## config.mk

```make
export PLATFORM = ihp-sg13g2
export DESIGN_NAME = if_fetch
export DESIGN_NICKNAME = d
export VERILOG_FILES = /design/src/rtl/if_fetch_pkg.sv /design/src/rtl/fetch_fifo.sv /design/src/rtl/if_fetch.sv
export SDC_FILE = /design/constraint.sdc
export NUM_CORES = 1
export LEC_CHECK = 0
export BUFFER_PORTS_ARGS = -buffer_cell sg13g2_buf_2
export CAP_MARGIN = 10
export CORE_ASPECT_RATIO = 1.4
export CORE_UTILIZATION = 45
export DETAILED_ROUTE_END_ITERATION = 6
export GPL_ROUTABILITY_DRIVEN = 0
export PLACE_DENSITY = 0.67
export SLEW_MARGIN = 20
export SYNTH_ARGS = -nofsm -noshare
export SYNTH_HDL_FRONTEND = slang
export SYNTH_SLANG_ARGS = --single-unit
```

## constraint.sdc

```tcl
create_clock -name clk -period 1.2 [get_ports clk]
set_input_delay 0.06 -clock clk [delete_from_list [all_inputs] [get_ports clk]]
set_output_delay 0.06 -clock clk [all_outputs]
set_load 0.05 [all_outputs]
```

## src/rtl/if_fetch_pkg.sv

```systemverilog
`default_nettype none
// ============================================================================
// Module   : if_fetch_pkg
// Purpose  : Shared widths, reset vector, fetch FSM encoding and the
//            instruction-buffer entry type used by the fetch unit.
// Revision : 1.0  initial release
// ============================================================================
package if_fetch_pkg;

    // Datapath widths of the shared instruction/data SRAM.
    localparam int ADDR_W  = 18;
    localparam int INSTR_W = 16;
    localparam int ENTRY_W = INSTR_W + ADDR_W;

    // Wait-state counter width; covers WAIT_CYCLES up to 7.
    localparam int CNT_W = 3;

    // Program start address, shared with the PC register.
    localparam logic [ADDR_W-1:0] RESET_VECTOR = 18'h08000;

    // Fetch FSM encoding.
    localparam logic [0:0] S_ISSUE = 1'b0;
    localparam logic [0:0] S_WAIT  = 1'b1;

    // One buffered instruction together with the address it came from.
    typedef struct packed {
        logic [INSTR_W-1:0] instr;
        logic [ADDR_W-1:0]  pc;
    } fetch_entry_t;

endpackage : if_fetch_pkg
`default_nettype wire

```

## src/rtl/fetch_fifo.sv

```systemverilog
`default_nettype none
// ============================================================================
// Module   : fetch_fifo
// Purpose  : Two-entry first-word-fall-through buffer between instruction
//            fetch and decode. Supports push/pop in the same cycle and a
//            flush that overrides both.
// Revision : 1.0  initial release
// ============================================================================
module fetch_fifo
    import if_fetch_pkg::*;
(
    input  logic         clk,
    input  logic         rst,
    input  logic         i_push,
    input  fetch_entry_t i_push_data,
    input  logic         i_pop,
    input  logic         i_flush,
    output logic [1:0]   o_count,
    output fetch_entry_t o_head
);

    fetch_entry_t r_mem [2];
    logic         r_wr_ptr;
    logic         r_rd_ptr;
    logic [1:0]   r_count;
    logic         w_pop_en;
    logic         w_push_en;

    // A pop on an empty buffer is dropped; a push is only taken when there
    // is room (or room is being made by a simultaneous pop).
    always_comb begin
        w_pop_en  = i_pop && (r_count != 2'd0);
        w_push_en = i_push && ((r_count != 2'd2) || w_pop_en);
    end

    // Storage, pointers and occupancy; flush empties the buffer outright.
    always_ff @(posedge clk or negedge rst) begin
        if (!rst) begin
            r_mem[0] <= '0;
            r_mem[1] <= '0;
            r_wr_ptr <= 1'b0;
            r_rd_ptr <= 1'b0;
            r_count  <= 2'd0;
        end else if (i_flush) begin
            r_wr_ptr <= 1'b0;
            r_rd_ptr <= 1'b0;
            r_count  <= 2'd0;
        end else begin
            if (w_push_en) begin
                r_mem[r_wr_ptr] <= i_push_data;
                r_wr_ptr        <= ~r_wr_ptr;
            end
            if (w_pop_en) begin
                r_rd_ptr <= ~r_rd_ptr;
            end
            case ({w_push_en, w_pop_en})
                2'b10:   r_count <= r_count + 2'd1;
                2'b01:   r_count <= r_count - 2'd1;
                default: r_count <= r_count;
            endcase
        end
    end

    // Head is presented as zero while empty so no stale word is visible.
    always_comb begin
        o_count = r_count;
        o_head  = (r_count != 2'd0) ? r_mem[r_rd_ptr] : '0;
    end

endmodule : fetch_fifo
`default_nettype wire

```

## src/rtl/if_fetch.sv

```systemverilog
`default_nettype none
// ============================================================================
// Module   : if_fetch
// Purpose  : Instruction fetch unit. Issues one SRAM read at a time for the
//            current PC, waits WAIT_CYCLES, pushes the word into a 2-entry
//            buffer for decode and strobes pc_write (active-low) so the PC
//            register advances on completed fetches and jumps only.
// Revision : 1.0  initial release
// ============================================================================
module if_fetch
    import if_fetch_pkg::*;
#(
    parameter int WAIT_CYCLES = 1   // legal range 1..7
) (
    input  logic               clk,
    input  logic               rst,
    input  logic [ADDR_W-1:0]  pc,
    input  logic               pc_jump,
    output logic               pc_write,
    input  logic               mem_busy,
    output logic [ADDR_W-1:0]  sram_addr,
    output logic               sram_oe_n,
    input  logic [INSTR_W-1:0] sram_data,
    output logic [INSTR_W-1:0] instr,
    output logic [ADDR_W-1:0]  instr_pc,
    output logic               instr_valid,
    input  logic               instr_ready
);

    localparam logic [CNT_W-1:0] c_wait_load = CNT_W'(WAIT_CYCLES);
    localparam logic [CNT_W-1:0] c_cnt_one   = CNT_W'(1);

    logic [0:0]        r_state;
    logic [CNT_W-1:0]  r_cnt;
    logic [ADDR_W-1:0] r_sram_addr;
    logic              r_sram_oe_n;

    logic              w_flush;
    logic              w_abort;
    logic              w_issue;
    logic              w_capture;
    logic [1:0]        w_count;
    fetch_entry_t      w_push_entry;
    fetch_entry_t      w_head;

    // Control decode. A jump (pc_jump low) flushes everything; MEM owning
    // the bus kills an in-flight read, and either one suppresses capture.
    always_comb begin
        w_flush   = !pc_jump;
        w_abort   = (r_state == S_WAIT) && mem_busy;
        w_issue   = (r_state == S_ISSUE) && !mem_busy && (w_count != 2'd2) && pc_jump;
        w_capture = (r_state == S_WAIT) && (r_cnt == c_cnt_one) && !mem_busy && pc_jump;
    end

    // PC advances on the capture edge or loads the target on a jump edge;
    // held while reset is asserted.
    always_comb begin
        if (!rst) begin
            pc_write = 1'b1;
        end else begin
            pc_write = !(w_capture || w_flush);
        end
    end

    // Fetch FSM: issue a registered read, count wait states, then capture.
    always_ff @(posedge clk or negedge rst) begin
        if (!rst) begin
            r_state     <= S_ISSUE;
            r_cnt       <= '0;
            r_sram_addr <= '0;
            r_sram_oe_n <= 1'b1;
        end else if (w_flush || w_abort) begin
            // The read is abandoned; the unchanged pc is re-fetched later.
            r_state     <= S_ISSUE;
            r_cnt       <= '0;
            r_sram_oe_n <= 1'b1;
        end else begin
            case (r_state)
                S_ISSUE: begin
                    if (w_issue) begin
                        r_sram_addr <= pc;
                        r_sram_oe_n <= 1'b0;
                        r_cnt       <= c_wait_load;
                        r_state     <= S_WAIT;
                    end
                end
                S_WAIT: begin
                    r_cnt <= r_cnt - c_cnt_one;
                    if (w_capture) begin
                        r_sram_oe_n <= 1'b1;
                        r_state     <= S_ISSUE;
                    end
                end
                default: begin
                    r_state     <= S_ISSUE;
                    r_sram_oe_n <= 1'b1;
                end
            endcase
        end
    end

    // Captured word is tagged with the address it was read from.
    always_comb begin
        w_push_entry.instr = sram_data;
        w_push_entry.pc    = r_sram_addr;
    end

    fetch_fifo u_fetch_fifo (
        .clk         (clk),
        .rst         (rst),
        .i_push      (w_capture),
        .i_push_data (w_push_entry),
        .i_pop       (instr_ready),
        .i_flush     (w_flush),
        .o_count     (w_count),
        .o_head      (w_head)
    );

    // Registered SRAM controls and buffer head to the ports.
    always_comb begin
        sram_addr   = r_sram_addr;
        sram_oe_n   = r_sram_oe_n;
        instr       = w_head.instr;
        instr_pc    = w_head.pc;
        instr_valid = (w_count != 2'd0);
    end

endmodule : if_fetch
`default_nettype wire

```

## ihp-sg13g2_excerpts/config.mk

```make
# Excerpt of ihp-sg13g2/config.mk
# A value set with ?= is a default, which the design's own settings replace.
export DONT_USE_CELLS += \
sg13g2_lgcp_1 \
sg13g2_sighold \
sg13g2_slgcp_1 \
sg13g2_dfrbp_2
export MIN_ROUTING_LAYER    ?= Metal2
export MAX_ROUTING_LAYER    ?= Metal5
```

## ihp-sg13g2_excerpts/tech.lef

```lef
# Excerpt of ihp-sg13g2/lef/sg13g2_tech.lef
LAYER Metal2
  TYPE ROUTING ;
  DIRECTION VERTICAL ;
  PITCH 0.48 ;
  WIDTH 0.20 ;
END Metal2
LAYER Metal3
  TYPE ROUTING ;
  DIRECTION HORIZONTAL ;
  PITCH 0.42 ;
  WIDTH 0.20 ;
END Metal3
LAYER Metal4
  TYPE ROUTING ;
  DIRECTION VERTICAL ;
  PITCH 0.48 ;
  WIDTH 0.20 ;
END Metal4
LAYER Metal5
  TYPE ROUTING ;
  DIRECTION HORIZONTAL ;
  PITCH 0.42 ;
  WIDTH 0.20 ;
END Metal5
# Excerpt of ihp-sg13g2/lef/sg13g2_stdcell.lef
SITE CoreSite
  CLASS CORE ;
  SIZE 0.48 BY 3.78 ;
END CoreSite
```

## ihp-sg13g2_excerpts/setRC.tcl

```tcl
# Excerpt of ihp-sg13g2/setRC.tcl
# Resistance in kohm and capacitance in pF, per um of wire. Final timing uses extracted values instead.
set_layer_rc -layer Metal2 -resistance 2.53519E-03 -capacitance 1.69121E-04
set_layer_rc -layer Metal3 -resistance 1.54329E-03 -capacitance 1.82832E-04
set_layer_rc -layer Metal4 -resistance 6.31424E-04 -capacitance 1.66454E-04
set_layer_rc -layer Metal5 -resistance 6.84051E-04 -capacitance 8.57431E-05
set_wire_rc -signal -resistance 2.07259E-03 -capacitance 1.73072E-04
set_wire_rc -clock -resistance 2.48603E-03 -capacitance 1.44812E-04
```

## ihp-sg13g2_excerpts/cells.lib

```liberty
/* An excerpt, not the whole library; the values are those that the flow read. It holds, for a
   selection of cell families, the type with the most total area after synthesis of the first run.
   It also covers part of the worst setup path after layout of the first run. Some of that path's
   arcs have their delay table, in full. Further tables are examples, with their first few index
   points only. Other cells, attributes and tables are omitted. */
/* ihp-sg13g2/lib/sg13g2_stdcell_typ_1p20V_25C.lib */
library (sg13g2_stdcell_typ_1p20V_25C) {
  delay_model : table_lookup;
  capacitive_load_unit (1,pf);
  leakage_power_unit : "1pW";
  time_unit : "1ns";
  voltage_unit : "1V";
  nom_temperature : 25;
  nom_voltage : 1.2;
  operating_conditions (sg13g2_stdcell_typ_1p20V_25C) {
    process : 1;
    temperature : 25;
    voltage : 1.2;
  }
  lu_table_template (TIMING_DELAY_7x7ds1) {
    variable_1 : input_net_transition;
    variable_2 : total_output_net_capacitance;
  }
  power_lut_template (passive_POWER_7x1ds1) {
    variable_1 : input_transition_time;
  }
  cell (sg13g2_a21oi_1) {
    area : 9.072;
    cell_leakage_power : 114.477;
    pin (Y) {
      direction : "output";
      function : "!((A1*A2)+B1)";
    }
    pin (A1) {
      direction : "input";
      capacitance : 0.00301392;
    }
    pin (A2) {
      direction : "input";
      capacitance : 0.00304949;
    }
    pin (B1) {
      direction : "input";
      capacitance : 0.00287829;
    }
  }
  cell (sg13g2_buf_8) {
    area : 23.5872;
    pin (X) {
      direction : "output";
      function : "A";
      timing () {
        related_pin : "A";
        timing_sense : positive_unate;
        timing_type : combinational;
        cell_rise (TIMING_DELAY_7x7ds1) {
          index_1 ("0.0186, 0.0966, 0.174, 0.3294, 0.6408, 1.263, 2.5074");
          index_2 ("0.001, 0.1872, 0.312, 0.5184, 0.864, 1.44, 2.4");
          values ( \
            "0.0558704, 0.128711, 0.172578, 0.244419, 0.365035, 0.565099, 0.898737", \
            "0.0936785, 0.167695, 0.211413, 0.283443, 0.403843, 0.604508, 0.938082", \
            "0.118276, 0.194256, 0.23788, 0.309986, 0.430223, 0.630608, 0.964049", \
            "0.153844, 0.234287, 0.277558, 0.348997, 0.468887, 0.668695, 1.00243", \
            "0.202884, 0.292883, 0.335451, 0.406911, 0.526009, 0.725633, 1.05896", \
            "0.269509, 0.377137, 0.419155, 0.489546, 0.608051, 0.806617, 1.13888", \
            "0.359444, 0.487487, 0.536873, 0.606497, 0.725066, 0.923544, 1.25452" \
          );
        }
      }
    }
    pin (A) {
      direction : "input";
      capacitance : 0.00856578;
    }
  }
  cell (sg13g2_dfrbpq_1) {
    area : 48.9888;
    cell_leakage_power : 510.516;
    pin (Q) {
      direction : "output";
      function : "IQ";
    }
    pin (CLK) {
      direction : "input";
      capacitance : 0.00276968;
      internal_power () {
        rise_power (passive_POWER_7x1ds1) {
          index_1 ("0.0186, 0.0966, 0.174");
          values ( \
            "0.0110468, 0.0106605, 0.0106869" \
          );
        }
      }
    }
    pin (D) {
      direction : "input";
      capacitance : 0.00141962;
    }
    pin (RESET_B) {
      direction : "input";
      capacitance : 0.00508666;
    }
    ff (IQ,IQN) {
      clear : "RESET_B'";
      clocked_on : "CLK";
      next_state : "D";
    }
  }
  cell (sg13g2_mux2_1) {
    area : 18.144;
    cell_leakage_power : 246.339;
    pin (X) {
      direction : "output";
      function : "(!S*A0)+(S*A1)";
    }
    pin (A0) {
      direction : "input";
      capacitance : 0.00278055;
    }
    pin (A1) {
      direction : "input";
      capacitance : 0.00288461;
    }
    pin (S) {
      direction : "input";
      capacitance : 0.00505031;
    }
  }
  cell (sg13g2_nor2b_2) {
    area : 12.7008;
    pin (Y) {
      direction : "output";
      function : "!(A+!B_N)";
      timing () {
        related_pin : "B_N";
        timing_sense : positive_unate;
        timing_type : combinational;
        cell_rise (TIMING_DELAY_7x7ds1) {
          index_1 ("0.0186, 0.0966, 0.174, 0.3294, 0.6408, 1.263, 2.5074");
          index_2 ("0.001, 0.0468, 0.078, 0.1296, 0.216, 0.36, 0.6");
          values ( \
            "0.0785573, 0.213982, 0.30378, 0.452294, 0.700361, 1.11411, 1.80351", \
            "0.116584, 0.252127, 0.34221, 0.490906, 0.739416, 1.15316, 1.84362", \
            "0.14183, 0.278166, 0.368214, 0.51686, 0.765546, 1.17908, 1.86885", \
            "0.178896, 0.316831, 0.406917, 0.555457, 0.803968, 1.21797, 1.90772", \
            "0.230183, 0.372619, 0.462722, 0.611102, 0.859727, 1.27363, 1.96328", \
            "0.299348, 0.451771, 0.541562, 0.690273, 0.938432, 1.35275, 2.04218", \
            "0.39223, 0.563752, 0.653312, 0.801278, 1.05065, 1.46385, 2.15312" \
          );
        }
      }
    }
    pin (A) {
      direction : "input";
      capacitance : 0.00567165;
    }
    pin (B_N) {
      direction : "input";
      capacitance : 0.00268047;
    }
  }
}
```

# [After elaboration in Yosys (flattened, before gate mapping)]
# Index checks and enable logic that the tools add are counted.
[op_classes] addsub=3 muxes=25 order_cmp=3 eq_ne=9 n_bitwise=6 reduce_logical=20
[op_table] op="$mux W34" count=5
[op_table] op="$bwmux W68" count=1
[op_table] op="$demux W34 S1" count=1
[op_table] op="$mux W1" count=11
[op_table] op="$logic_and A1 B1 Y1" count=10
[op_table] op="$mux W3" count=2
[op_table] op="$ne A3 B1 Y1 const B" count=2
[op_table] op="$pmux W3 S2" count=1
[op_table] op="$ge A2 B2 Y1 const B" count=2
[op_table] op="$ne A2 B1 Y1 const B" count=2
[op_table] op="$not A1 Y1" count=4
[op_table] op="$not A1 Y2" count=2
[op_table] op="$pmux W1 S2" count=2
[op_table] op="$pmux W2 S2" count=1
[op_table] op="$reduce_and A2 Y1" count=2
[op_table] op="$eq A3 B1 Y1 const B" count=1
[op_table] op="$logic_not A1 Y1" count=3
[op_table] op="$logic_or A1 B1 Y1" count=3
[op_table] op="$ne A3 B2 Y1 const B" count=1
[op_table] op="$reduce_and A3 Y1" count=1
[op_table] op="$sub A3 B1 Y3 const B" count=1
[op_table] op="$add A2 B1 Y2 const B" count=1
[op_table] op="$eq A2 B1 Y1 const B" count=1
[op_table] op="$eq A2 B2 Y1 const B" count=1
[op_table] op="other kinds (5)" count=5
[totals] elab_cells=77 reg_bits=95 in_bits=39 out_inout_bits=55

# [Longest topological paths before layout]
# Gate-level depths: netlist of the first run.
[depth] word_depth=8 mapped_depth=6 ltp_nobuf=5

# [By module]
# Synthesis of the first run repeated with hierarchy kept, for this count alone.
[unflattened] cells_unflattened=364 area_unflattened_um2=8152.1
[modules_own_cells] mod="fetch_fifo" area_per_inst_um2=6272.4 seq_area_each_um2=3527.2 cells_each=285 n_inst=1
[modules_own_cells] mod="if_fetch" area_per_inst_um2=1879.7 seq_area_each_um2=1126.7 cells_each=79 n_inst=1

# [Worst setup path after synthesis of the first run]
# Ideal clock, no wire load.
[synth_timing] path_type="reg2reg" from="register r_state" to="register u_fetch_fifo.r_mem[34] in the netlist's numbering" setup_ps=124 n_path_buf=2 arrival_time_ps=994 synth_period_minus_slack_ps=1118 stages_incl_launch_ff=7 slack_ps=82 required_ps=1076 cell_sequence="dfrbpq_1 -> nor2b_2 -> nand4_1 -> nor3_1 -> buf_4 -> buf_8 -> mux2_1"
[synth_between] elab_chain_cells=5
[synth_lines] item="start, declared" line_no="if_fetch.sv:33" rtl="logic [0:0] r_state;"
[synth_lines] item="start signal, assigned" line_no="if_fetch.sv:68" rtl="r_state <= S_ISSUE;"
[synth_lines] item="start signal, assigned" line_no="if_fetch.sv:74" rtl="r_state <= S_ISSUE;"
[synth_lines] item="start signal, assigned" line_no="if_fetch.sv:84" rtl="r_state <= S_WAIT;"
[synth_lines] item="$logic_and A1 B1 Y1 (3 in series)" line_no="if_fetch.sv:52" rtl="w_capture = (r_state == S_WAIT) && (r_cnt == c_cnt_one) && !mem_busy && pc_jump;"
[synth_lines] item="$logic_and A1 B1 Y1" line_no="fetch_fifo.sv:33" rtl="w_push_en = i_push && ((r_count != 2'd2) || w_pop_en);"
[synth_lines] item="$reduce_and A2 Y1 (no source line)"
[synth_lines] item="end signal, assigned by index" line_no="fetch_fifo.sv:50" rtl="r_mem[r_wr_ptr] <= i_push_data;"
[synth_lines] item="end, declared" line_no="fetch_fifo.sv:22" rtl="fetch_entry_t r_mem [2];"
# No other way between the ends.
# A chain may end at the register's enable or synchronous reset.

# [Final worst setup path of the first run]
[layout_timing] from="register r_state" to="register u_fetch_fifo.r_mem[67] in the netlist's numbering"
# The elaborated chain is that of the path after synthesis.

# [Cells and area after synthesis of the first run, for the excerpt's cell types]
[synth_cell_usage] cell="dfrbpq_1" count=95 area_um2=4653.9
[synth_cell_usage] cell="mux2_1" count=88 area_um2=1596.7
[synth_cell_usage] cell="a21oi_1" count=42 area_um2=381.0
[synth_cell_usage] cell="buf_8" count=3 area_um2=70.8
[synth_cell_usage] cell="nor2b_2" count=1 area_um2=12.7
[synth_cell_usage] cell="types not in the excerpt (20)" count=129 area_um2=1222.8
[synth_cell_usage] cell="total" count=358 area_um2=7937.9

# [Worst setup path after layout of the first run, arc by arc]
# Extracted parasitics: loads include the wires, and delays are computed at the effective capacitance, not at the whole load.
[layout_launch] path_type="reg2reg" launch_clk_at_ns=0.2904
[layout_path_arcs] cell="dfrbpq_1" pins="CLK->Q" edge_in_out="rise->rise" wire_delay_in_ns=0.0000 input_transition_ns=0.0281 output_load_pF=0.0110 cell_delay_ns=0.1900 out_arrival_ns=0.4804
[layout_path_arcs] cell="nor2b_2" pins="B_N->Y" edge_in_out="rise->rise" wire_delay_in_ns=0.0001 input_transition_ns=0.0540 output_load_pF=0.0095 cell_delay_ns=0.1208 out_arrival_ns=0.6014
[layout_path_arcs] cell="nand4_1" pins="A->Y" edge_in_out="rise->fall" wire_delay_in_ns=0.0001 input_transition_ns=0.0609 output_load_pF=0.0128 cell_delay_ns=0.1675 out_arrival_ns=0.7690
[layout_path_arcs] cell="nor3_2" pins="A->Y" edge_in_out="fall->rise" wire_delay_in_ns=0.0002 input_transition_ns=0.1717 output_load_pF=0.0215 cell_delay_ns=0.2046 out_arrival_ns=0.9738
[layout_path_arcs] cell="buf_8" pins="A->X" edge_in_out="rise->rise" wire_delay_in_ns=0.0003 input_transition_ns=0.1694 output_load_pF=0.0488 cell_delay_ns=0.1359 out_arrival_ns=1.1100
[layout_path_arcs] cell="buf_16" pins="A->X" edge_in_out="rise->rise" wire_delay_in_ns=0.0012 input_transition_ns=0.0423 output_load_pF=0.0558 cell_delay_ns=0.0781 out_arrival_ns=1.1894
[layout_path_arcs] cell="mux2_1" pins="S->X" edge_in_out="rise->fall" wire_delay_in_ns=0.0006 input_transition_ns=0.0280 output_load_pF=0.0052 cell_delay_ns=0.1549 out_arrival_ns=1.3449
[layout_capture] arrival_time_ns=1.3450 required_ns=1.3730 slack_ns=0.0280

==> results of run 1 <==
## Yosys cell counts (all sizes together)
master / n / area share [%]
nand2: 35 / 3.2
nand4: 1 / 0.14
a21oi: 42 / 4.8
nor2: 10 / 0.91
mux2: 88 / 20
buf: 21 / 4.3
nand3b: 2 / 0.32
or2: 2 / 0.23
and3: 1 / 0.16
nor2b: 3 / 0.39
o21ai: 5 / 0.57
dfrbpq: 95 / 59
a22oi: 2 / 0.27
xnor2: 1 / 0.18
nor4: 1 / 0.14
nor3: 3 / 0.43
inv: 5 / 0.34
nand3: 2 / 0.23
nand2b: 37 / 4.2
xor2: 2 / 0.37
## cells by family (layout without fill, tap and decap cells)
logic type / after synthesis / after routing
mux: 88 / 88
simple gates: 97 / 97
flops: 95 / 95
buf+inv: 26 / 223
xor+xnor: 3 / 3
compound gates: 49 / 49
## power groups by stage
| stage | combinational [mW] | sequential, mW | clock, mW |
|---|---|---|---|
| 4_1_cts | 0.927 | 5.09 | 2.96 |
| 3_5_place_dp | 0.850 | 5.12 | 0 |
| 3_3_place_gp | 0.830 | 5.12 | 0 |
| 5_1_grt | 1.02 | 5.13 | 3.06 |
| 2_1_floorplan | 0.389 | 5.24 | 0 |
| 6_report | 0.948 | 5.08 | 2.91 |
## how the worst max path moves through the flow
stage	end	slack, ns	depth (start not counted)
2_1_floorplan	u_fetch_fifo.r_mem[34]	0.08	6
3_3_place_gp	u_fetch_fifo.r_mem[58]	0.01	6
6_report	u_fetch_fifo.r_mem[67]	0.03	6
5_1_grt	u_fetch_fifo.r_mem[47]	-0.05	6
4_1_cts	instr[3]	-0.02	5
3_5_place_dp	u_fetch_fifo.r_mem[58]	-0.05	6
## registers in the layout, summed over array words and instances, names as in the netlist
name	count
u_fetch_fifo.r_rd_ptr	1
r_state	1
sram_oe_n	1
r_cnt	3
u_fetch_fifo.r_mem	68
u_fetch_fifo.o_count	2
sram_addr	18
u_fetch_fifo.r_wr_ptr	1
## timing repair
item | 4_1_cts | 5_1_grt
setup endpoints to repair | 46 | 92
cloned | 0 | 0
endpoints found under the hold margin | 51 | 0
resized for setup | 8 | 58
hold buffers | 35 | 0
setup buffers | 0 | 10
pin swaps | 1 | 3
## worst min-delay path: cells and delay by family
kind | cells | cell delay (ns)
XOR/XNOR | 1 | 0.07
buffers and inverters | 1 | 0.09
AND/OR/NAND/NOR | 2 | 0.08
## metrics by stage
stage / std cells / cell area (sq um)
2_1_floorplan: 358 / 7940
3_3_place_gp: 492 / 9040
3_5_place_dp: 492 / 9040
4_1_cts: 545 / 10400
5_1_grt: 555 / 10800
6_report: 555 / 10800
## layout make-up
cell class | instances | area share (%)
flip-flops and latches | 95 | 43.0
multi-input cells | 237 | 27.5
clock buffers | 17 | 6.91
repair buffers | 200 | 22.3
inverters | 5 | 0.251
clock inverters | 1 | 0.0502
## per-layer routing
layer	up-vias	GRT usage [%]
Metal1	1703	-
Metal2	1475	20.3
Metal3	34	9.94
Metal4	2	0.163
Metal5	-	0
==> key figures, run 1 <==
Floorplanning
  • DIE WIDTH: about 150 microns
  • Floorplan Core Area: roughly 17000 sq um
  • I/O pin cnt: 94
  • Number of tap cells inserted: 0
  • Standard-cell row count: 41
  • Starting utilization of the core area: ~46%
  • Die area: 28300 sq um
  • Vert. Die Dim: 192 microns

Critical path
  • Critical R2R Launch: r_state
  • Highest net fanout along the worst path: 8
  • Worst setup path category: reg -> reg
  • Register-to-register path setup slack: around 0.028 ns
  • Cell breakdown of the critical path: nor2b_2 > nand4_1 > nor3_2 > buf_8 > buf_16 > mux2_1
  • Crit path buffers/inverters: 2
  • R2R Path End: u_fetch_fifo.r_mem[67]
  • Arrival time reported for the critical path endpoint: between 1 and 1.5 ns
  • Depth of the worst register-to-register path: 6
  • Critical path capture point type: flop
  • Highest-delay cell along the critical path: sg13g2_nor3_2
  • Endpoint required time on the critical path: 1.37 ns
  • CP max stage delay: 0.20 ns
  • Startpoint of the worst setup timing path: r_state
  • Largest delay share family, worst path: simple AND/OR/NAND/NOR gates
  • Element type at the critical path start: flop

Pwr
  • P_int: around 7.4 mW
  • Part of the total power dissipated in combinational logic: between 10% and 20%
  • Net Sw Frac: 17.8%
  • Clock Power Share: between 30% and 40%
  • Worst vdd rail ir drop: around 23 mV
  • Power share of the sequential group: 56.9%
  • PD cells: ~820 nW/um^2
  • Static leakage: just over 500 nW
  • Switching power summed over all nets: ~1.6 mW
  • Total power: 8.94 mW

Clocking
  • Clock Latency Late Sink: 0.30 ns
  • TritonCTS clock tree: done
  • H-tree levels: 4
  • Sink count of the clock tree: 95
  • Maximum clock insertion buffer count: 2
  • Clock transition at the registers of the reported paths: 0.03 ns
  • Clock tree root buffer cell: sg13g2_buf_8
  • Number of buffers created by CTS: 17

Cells and area
  • Count of inserted antenna diode cells: 0
  • Multi-input gate area in the final layout: 2980 sq um
  • Layout Area Growth over Synthesis: 36.5%
  • Most used cells in the layout excluding fill and tap cells: sg13g2_dfrbpq_1, sg13g2_mux2_1, sg13g2_buf_2
  • Fillcell total: a little over 800
  • Post-Route Utilization: a little over three fifths
  • Area of all sequential standard cells: 4660 sq um
  • Post-layout net count: 595
  • Most common cell after layout, fill and taps aside: sg13g2_dfrbpq_1
  • Fraction of final layout cells sized beyond drive strength 1: between 20% and 30%

Yosys
  • Post-synth net total: about 400
  • Count of synthesis-stage warnings from yosys: 1
  • Number of distinct library cells after synthesis: 25
  • Share of cell area taken by muxes after synthesis: 20.1%
  • Mapped Avg Cell Area: 22.2 sq um
  • Post-Syn Instances: 358
  • Largest family of logic cells by synthesized area: multiplexers
  • Mapped cell area: approximately 7900 sq um
  • Synthesized-area fraction occupied by ao, oa, aoi and oai cells: between 5 and 6%
  • Register bit total from synthesis: 95
  • XOR/XNOR Fraction of Synth Area: 0.549%
  • Post-synthesis share of cell area spent on and, or, nand and nor gates: approximately a tenth
  • Fraction of the yosys area taken by sequential cells: 58.6%

Placed design
  • DP Wirelength: 11000 microns
  • I/O Buffers: 93
  • DP Worst Slack: -0.0494 ns

Drt
  • First-pass detailed-route iteration total: 4
  • Detail Route Antenna Nets: 0
  • Metal4 wire len: around 220 microns
  • Detailed Route WL: roughly 15000 microns
  • Routed vias: approximately 3200
  • Average wire length per cell after detail routing: around 27 microns
  • Routed length on Metal3: approximately 5700 microns
  • WL Metal2: 9180 microns
  • Routed vias/inst: roughly 5.8
  • Top routing layer used: Metal5
  • Detailed-route DRC error count: 0
  • DR iter-0 viols: around 150

STA
  • Crit path time final: between 1 and 1.5 ns
  • Number of setup violations in the final report: 0
  • Unrepaired setup endpoints after global routing: yes
  • Pins over their slew limit: 0
  • Final period utilization: a little over nine tenths
  • Slew HR: between 90 and 100%
  • Pins over their fanout limit: 1
  • F_max: ~850 MHz
  • Final count of hold timing violations: 0
  • Worst-Margin Slew: 0.218 ns
  • Final Skew: 0.00745 ns
  • Worst-case setup margin in the final layout: 0.0280 ns
  • Post-route setup TNS: 0 ns
  • Worst hold slack: roughly 0.049 ns

GRT
  • Number of global-route vias before repair: between 3000 and 4000
  • First-pass GRT wire length: 22900 microns
  • Number of antenna violations at the first check in global routing: 0
  • GRT overflow: 0
  • Pin count of the biggest net entering global routing: 17
  • Global Route Usage Sum: under 10%

Flow run
  • Number of max-cap violations: 0

Run status
  • Status: complete, but fails checks
  • Failing checks: fanout limit

Hold path
  • Kind of path behind the tightest hold check: in -> reg
  • HP Start: instr_ready
  • Number of cells on the worst hold path: 4
  • End point of the most critical hold path: u_fetch_fifo.r_rd_ptr
No activity file was read; power rests on OpenSTA's default activity.
==> run 2: changes to the inputs <==
--- a/config.mk
+++ b/config.mk
@@ -7,7 +7,7 @@
 export LEC_CHECK = 0
 export BUFFER_PORTS_ARGS = -buffer_cell sg13g2_buf_2
 export CAP_MARGIN = 10
-export CORE_ASPECT_RATIO = 1.4
+export CORE_ASPECT_RATIO = 0.7
 export CORE_UTILIZATION = 45
 export DETAILED_ROUTE_END_ITERATION = 6
 export GPL_ROUTABILITY_DRIVEN = 0
==> run 2 against run 1 <==
  * The run still ends with fanout limit unresolved
  * Global-route usage hardly changed
  * Combinational power is 0.8% higher
  * Utilization is 1.2 points higher
  * Sequential share of layout area is 0.88 points lower
  * Maximum frequency is 0.31% lower
  * Clock power hardly changed
  * Critical path type is now in -> reg
  * Critical endpoint is now u_fetch_fifo.r_mem[18]
  * Largest power group unchanged
==> key figures, run 2 (same netlist as run 1, synthesis figures left out) <==
Run status
  • Status: complete, but fails checks
  • Failing checks: fanout limit

STA
  • Unrepaired setup endpoints after global routing: yes
  • Pins over their slew limit: 0 (unchanged)
  • Worst-case setup margin in the final layout: 0.0244 ns (-0.00368 ns)
  • Worst-Margin Slew: 0.251 ns (+0.0332 ns)
  • Final period utilization: 98.0% (+0.31 points)
  • Final count of hold timing violations: 0 (unchanged)
  • Number of setup violations in the final report: 0 (unchanged)
  • Crit path time final: 1.18 ns (+0.00368 ns)
  • Pins over their fanout limit: 1 (unchanged)
  • Post-route setup TNS: 0 ns (unchanged)
  • Slew HR: 90.0% (-1.3 points)
  • Final Skew: 0.0124 ns (+0.00497 ns)
  • F_max: 851 MHz (-0.31%)

Floorplanning
  • Number of tap cells inserted: 0 (unchanged)
  • Vert. Die Dim: 146 microns (-24%)
  • Floorplan Core Area: 17400 sq um (+0.18%)
  • Die area: 28300 sq um (about the same)
  • Starting utilization of the core area: 45.7% (-0.081 points)
  • Standard-cell row count: 29 (-29%)
  • DIE WIDTH: 194 microns (+32%)
  • I/O pin cnt: 94 (unchanged)

Clocking
  • TritonCTS clock tree: done
  • Number of buffers created by CTS: 17 (unchanged)
  • Sink count of the clock tree: 95 (unchanged)
  • Clock Latency Late Sink: 0.30 ns (about the same)
  • Clock transition at the registers of the reported paths: 0.03 ns (about the same)
  • Clock tree root buffer cell: sg13g2_buf_8
  • Maximum clock insertion buffer count: 2 (unchanged)
  • H-tree levels: 4 (unchanged)

Pwr
  • Worst vdd rail ir drop: 5.59 mV (-76%)
  • Switching power summed over all nets: 1.60 mW (+0.69%)
  • Power share of the sequential group: 56.7% (-0.2 points)
  • Part of the total power dissipated in combinational logic: 10.7% (about the same)
  • Static leakage: 501 nW (-0.87%)
  • Total power: 8.96 mW (+0.19%)
  • Clock Power Share: 32.6% (about the same)
  • P_int: 7.36 mW (about the same)
  • PD cells: 809 nW/um^2 (-1.9%)
  • Net Sw Frac: 17.8% (+0.089 points)

Critical path
  • Register-to-register path setup slack: 0.05 ns (+0.02 ns)
  • Worst setup path category: in -> reg
  • Largest delay share family, worst path: buffers and inverters
  • Highest-delay cell along the critical path: sg13g2_dlygate4sd3_1
  • Critical R2R Launch: r_state
  • CP max stage delay: 0.37 ns (+0.17 ns)
  • Element type at the critical path start: primary input
  • R2R Path End: u_fetch_fifo.r_mem[18]
  • Depth of the worst register-to-register path: 7 (+1)
  • Critical path capture point type: flop
  • Cell breakdown of the critical path: dlygate4sd3_1 > buf_8 > nand3b_1 > nor3_2 > nand3_1 > buf_2 > buf_8 > buf_4 > mux2_1
  • Endpoint required time on the critical path: 1.38 ns (about the same)
  • Top cell by count, worst path: sg13g2_buf_8
  • Crit path buffers/inverters: 5 (+3)
  • Arrival time reported for the critical path endpoint: 1.35 ns (about the same)
  • Highest net fanout along the worst path: 7 (-1)

GRT
  • Number of global-route vias before repair: 3460 (+2.6%)
  • GRT overflow: 0 (unchanged)
  • Number of antenna violations at the first check in global routing: 0 (unchanged)
  • Pin count of the biggest net entering global routing: 17 (unchanged)
  • First-pass GRT wire length: 23700 microns (+3.5%)
  • Global Route Usage Sum: 7.30% (+0.018 points)

Placed design
  • DP Worst Slack: -0.0156 ns (+0.0338 ns)
  • DP Wirelength: 11100 microns (+0.18%)
  • Placed standard-cell area: 9070 sq um (+0.28%)
  • I/O Buffers: 93 (unchanged)

Cells and area
  • Most used cells in the layout excluding fill and tap cells: sg13g2_dfrbpq_1, sg13g2_mux2_1, sg13g2_buf_2
  • Post-Route Utilization: 63.8% (+1.2 points)
  • Top register by number of flip-flops: u_fetch_fifo.r_mem
  • Most common cell after layout, fill and taps aside: sg13g2_dfrbpq_1
  • Area of all sequential standard cells: 4660 sq um (about the same)
  • Count of inserted antenna diode cells: 0 (unchanged)
  • Layout Area Growth over Synthesis: 39.5%
  • Fraction of final layout cells sized beyond drive strength 1: 30.6% (+1.8 points)
  • Flip-flop count of the largest register, all copies and words added: 68 (unchanged)
  • Post-layout net count: 592 (-0.50%)
  • Fillcell total: 807 (-1.5%)
  • Final cell area excluding filler cells: 11100 sq um (+2.1%)
  • Multi-input gate area in the final layout: 3020 sq um (+1.5%)

Drt
  • Routed vias: 3142 (-2.2%)
  • Average wire length per cell after detail routing: 27.6 microns (+0.97%)
  • Detailed-route DRC error count: 0 (unchanged)
  • Routed vias/inst: 5.69 (-1.7%)
  • Detail Route Antenna Nets: 0 (unchanged)
  • First-pass detailed-route iteration total: 4 (unchanged)
  • Detailed Route WL: 15200 microns (+0.42%)
  • DR iter-0 viols: 202 (+33%)

Hold path
  • Number of cells on the worst hold path: 4 (unchanged)
  • End point of the most critical hold path: u_fetch_fifo.r_rd_ptr
  • Kind of path behind the tightest hold check: in -> reg
  • HP Start: instr_ready

Flow run
  • Number of max-cap violations: 0 (unchanged)
-- run 2: cell count changes in the layout (fill, tap and decap cells not counted), sizes merged --
cell / delta
buf: -4
dlygate4sd3: +1
-- run 2: power groups by stage --
stage	registers [mW]	logic, mW	clock network, mW
after floorplan	5.24	0.389	0
after global placement	5.11	0.829	0
after detailed placement	5.12	0.850	0
after CTS	5.09	0.931	2.97
after global routing	5.12	1.03	3.08
final	5.08	0.956	2.92
-- run 2: worst min-delay path, cell delays in order --
cell and delay [ns]:
sg13g2_buf_2 0.08, sg13g2_nand2_1 0.05, sg13g2_xor2_1 0.07, sg13g2_nor2_1 0.03
-- run 2: worst max-delay path by stage --
stage,startpoint,endpoint,slack [ns],cells after the start
final,pc_jump,u_fetch_fifo.r_mem[18],0.02,9
after global routing,pc_jump,u_fetch_fifo.r_mem[18],-0.02,9
after CTS,u_fetch_fifo.o_count[0],instr_pc[17],-0.02,6
after detailed placement,r_state,u_fetch_fifo.r_mem[62],-0.02,6
after global placement,r_state,u_fetch_fifo.r_mem[65],-0.001,6
after floorplan,r_state,u_fetch_fifo.r_mem[34],0.08,6
-- run 2: repair_timing --
| action | in CTS | in global routing |
|---|---|---|
| gates resized for setup | 38 | 63 |
| pin swaps | 1 | 6 |
| hold endpoints to repair | 53 | 0 |
| hold buffers | 36 | 0 |
| setup endpoints to repair | 53 | 91 |
| setup buffers | 1 | 4 |
-- run 2: layer usage --
layer | vias up | track usage [%] | wire [microns]
Metal1 | 1706 | - | -
Metal2 | 1414 | 17.5 | 8280
Metal3 | 22 | 12.2 | 6850
Metal4 | 0 | 0 | 93
Metal5 | - | 0 | 0
-- run 2: cell type report --
type / count / share of cell area (%)
clock buffer: 17 / 6.77
clock inverter: 1 / 0.0492
inverter: 5 / 0.246
multi-input combinational: 237 / 27.3
sequential: 95 / 42.1
timing repair buffer: 197 / 23.5
-- run 2: per-stage QoR --
stage | hold slack, ns | instances
3_3_place_gp | 0.248 | 493
2_1_floorplan | 0.155 | 358
4_1_cts | 0.0356 | 548
3_5_place_dp | 0.249 | 493
5_1_grt | 0.0293 | 552
6_report | 0.0358 | 552
==> run 3: changes to the inputs <==
--- a/config.mk
+++ b/config.mk
@@ -5,14 +5,13 @@
 export SDC_FILE = /design/constraint.sdc
 export NUM_CORES = 1
 export LEC_CHECK = 0
-export BUFFER_PORTS_ARGS = -buffer_cell sg13g2_buf_2
 export CAP_MARGIN = 10
 export CORE_ASPECT_RATIO = 0.7
 export CORE_UTILIZATION = 45
 export DETAILED_ROUTE_END_ITERATION = 6
+export DONT_BUFFER_PORTS = 1
 export GPL_ROUTABILITY_DRIVEN = 0
-export PLACE_DENSITY = 0.67
-export SLEW_MARGIN = 20
+export PLACE_DENSITY = 0.6
 export SYNTH_ARGS = -nofsm -noshare
 export SYNTH_HDL_FRONTEND = slang
 export SYNTH_SLANG_ARGS = --single-unit
==> run 3 against run 2 <==
  * The flow finishes with violations (hold timing, fanout limit)
  * Critical endpoint is now sram_oe_n
  * Critical path depth rose by 2
  * Design area decreased by 3.4%
  * Sequential share of layout area grew 1.4 points
  * Clock skew fell by 0.0065 ns
  * Via count decreased by 8.7%
  * Largest power group unchanged
  * Global-route usage down 0.54 points
  * Wire length fell by 5.1%
  * Clock power hardly changed
  * Highest routed layer unchanged
==> key figures, run 3 (same netlist as run 1, synthesis figures left out) <==
Run status
  • Status: complete, but fails checks
  • Failing checks: hold timing, fanout limit

STA
  • Post-route setup TNS: 0 ns (unchanged)
  • Worst hold slack: -0.126 ns (-0.162 ns)
  • Unrepaired setup endpoints after global routing: yes
  • Final count of hold timing violations: 95 (+95)
  • Worst-Margin Slew: 0.317 ns (+0.0664 ns)
  • Pins over their slew limit: 0 (unchanged)
  • Final period utilization: 97.9% (about the same)
  • Slew HR: 87.4% (-2.6 points)
  • Number of setup violations in the final report: 0 (unchanged)
  • Pins over their fanout limit: 1 (unchanged)
  • Final Skew: 0.00594 ns (-0.00647 ns)
  • Crit path time final: 1.17 ns (-0.000707 ns)
  • F_max: 851 MHz (about the same)

Cells and area
  • Flip-flop count of the largest register, all copies and words added: 68 (unchanged)
  • Most common cell after layout, fill and taps aside: sg13g2_dfrbpq_1
  • Fraction of final layout cells sized beyond drive strength 1: 25.5% (-5.1 points)
  • Final cell area excluding filler cells: 10700 sq um (-3.4%)
  • Cell Count, Final, Fillers Out: 486 (-12%)
  • Top register by number of flip-flops: u_fetch_fifo.r_mem
  • Most used cells in the layout excluding fill and tap cells: sg13g2_dfrbpq_1, sg13g2_mux2_1, sg13g2_dlygate4sd3_1
  • Count of inserted antenna diode cells: 0 (unchanged)
  • Post-layout net count: 526 (-11%)
  • Layout Area Growth over Synthesis: 34.8%

Floorplanning
  • Vert. Die Dim: 146 microns (unchanged)
  • Die area: 28300 sq um (unchanged)
  • Starting utilization of the core area: 45.7% (unchanged)
  • Standard-cell row count: 29 (unchanged)
  • DIE WIDTH: 194 microns (unchanged)
  • Number of tap cells inserted: 0 (unchanged)
  • Floorplan Core Area: 17400 sq um (unchanged)
  • I/O pin cnt: 94 (unchanged)

GRT
  • Number of antenna violations at the first check in global routing: 0 (unchanged)
  • Pin count of the biggest net entering global routing: 97 (+80)
  • Global Route Usage Sum: 6.76% (-0.54 points)
  • Number of global-route vias before repair: 3099 (-10%)
  • GRT overflow: 0 (unchanged)
  • First-pass GRT wire length: 21600 microns (-8.8%)

Clocking
  • Maximum clock insertion buffer count: 2 (unchanged)
  • Clock tree root buffer cell: sg13g2_buf_8
  • Number of buffers created by CTS: 17 (unchanged)
  • Sink count of the clock tree: 95 (unchanged)
  • Clock Latency Late Sink: 0.29 ns (about the same)
  • Number of hold buffers added after cts: 38 (+5.6%)
  • TritonCTS clock tree: done
  • H-tree levels: 4 (unchanged)
  • Clock transition at the registers of the reported paths: 0.03 ns (about the same)

Critical path
  • Crit path buffers/inverters: 9 (+4)
  • Arrival time reported for the critical path endpoint: 1.34 ns (about the same)
  • Top cell by count, worst path: sg13g2_buf_1
  • Largest delay share family, worst path: buffers and inverters
  • Element type at the critical path start: flop
  • Endpoint required time on the critical path: 1.36 ns (-0.02 ns)
  • Worst setup path category: reg -> reg
  • Highest-delay cell along the critical path: sg13g2_dfrbpq_1
  • Cell breakdown of the critical path: buf_2 > inv_1 > nand3_1 > buf_1 > buf_1 > buf_1 > buf_1 > buf_1 > buf_1 > buf_1 > a21oi_1
  • Critical path capture point type: flop
  • Highest net fanout along the worst path: 5 (-2)
  • CP max stage delay: 0.17 ns (-0.20 ns)

Placed design
  • Count of placed standard cells including taps: 416 (-16%)
  • I/O Buffers: 0 (-100%)
  • Placed standard-cell area: 8590 sq um (-5.2%)
  • DP Wirelength: 10100 microns (-9.1%)

Flow run
  • Number of max-cap violations: 0 (unchanged)

Drt
  • Detailed-route DRC error count: 0 (unchanged)
  • Routed vias: 2869 (-8.7%)
  • Average wire length per cell after detail routing: 29.7 microns (+7.8%)
  • Top routing layer used: Metal4
  • Detailed Route WL: 14400 microns (-5.1%)
  • Detail Route Antenna Nets: 0 (unchanged)
  • First-pass detailed-route iteration total: 4 (unchanged)
  • Metal4 wire len: 86 microns (-7.5%)
  • Routed length on Metal3: 6830 microns (-0.23%)
  • Routed vias/inst: 5.90 (+3.7%)
  • DR iter-0 viols: 149 (-26%)
  • WL Metal2: 7520 microns (-9.1%)

Pwr
  • PD cells: 823 nW/um^2 (+1.6%)
  • Net Sw Frac: 17.5% (-0.36 points)
  • Clock Power Share: 33.1% (+0.5 points)
  • Worst vdd rail ir drop: 7.32 mV (+31%)
  • Power share of the sequential group: 60.1% (+3.4 points)
  • Static leakage: 525 nW (+4.8%)
  • Part of the total power dissipated in combinational logic: 6.8% (-3.9 points)
  • P_int: 7.26 mW (-1.3%)
  • Switching power summed over all nets: 1.54 mW (-3.8%)

Hold path
  • Kind of path behind the tightest hold check: in -> async
run 3: worst paths after layout:
check	slack, ns	cells after the start	start	to
hold reg to reg	0.32	1	u_fetch_fifo.r_mem[7]	u_fetch_fifo.r_mem[7]
max in group asynchronous	1.24	0	rst	u_fetch_fifo.r_mem[29]
hold / removal	-0.13	0	rst	sram_addr[10]
setup / recovery	0.03	11	r_state	sram_oe_n
min in group clk	0.02	3	instr_ready	u_fetch_fifo.r_wr_ptr
setup reg to reg	0.03	11	r_state	sram_oe_n
run 3: repair_timing:
item,4_1_cts,5_1_grt
endpoints found under the hold margin,152,95
setup endpoints to repair,33,97
setup buffers,2,13
gates resized for setup,36,67
cloned,0,0
pin swaps,0,7
run 3: metrics by stage:
stage	setup slack, ns	util [%]	total power [mW]	hold slack [ns]
global placement	0.0293	49.5	5.77	0.163
detailed placement	0.0145	49.5	5.78	0.172
finish	0.0251	61.6	8.80	-0.126
CTS	-0.0184	58.5	8.80	-0.0978
global route	-0.0685	61.6	9.05	-0.124
floorplan	0.0820	-	5.63	0.155
run 3: cell type report:
cell class,count,area [sq um]
sequential,95,4660
multi-input combinational,237,3080
fill,804,6670
inverter,5,27.2
timing repair buffer,131,2180
clock inverter,1,5.44
clock buffer,17,749
run 3: per-layer routing:
metal | track usage (%) | vias to the layer above
Metal1 | - | 1562
Metal2 | 15.4 | 1283
Metal3 | 11.9 | 24
Metal4 | 0 | 0
Metal5 | 0 | -
run 3: power by group through the flow:
| stage | combinational, mW | clock (mW) | sequential [mW] |
|---|---|---|---|
| floorplan | 0.389 | 0 | 5.24 |
| global placement | 0.440 | 0 | 5.33 |
| detailed placement | 0.454 | 0 | 5.33 |
| CTS | 0.553 | 2.95 | 5.30 |
| global route | 0.650 | 3.05 | 5.35 |
| finish | 0.595 | 2.91 | 5.29 |
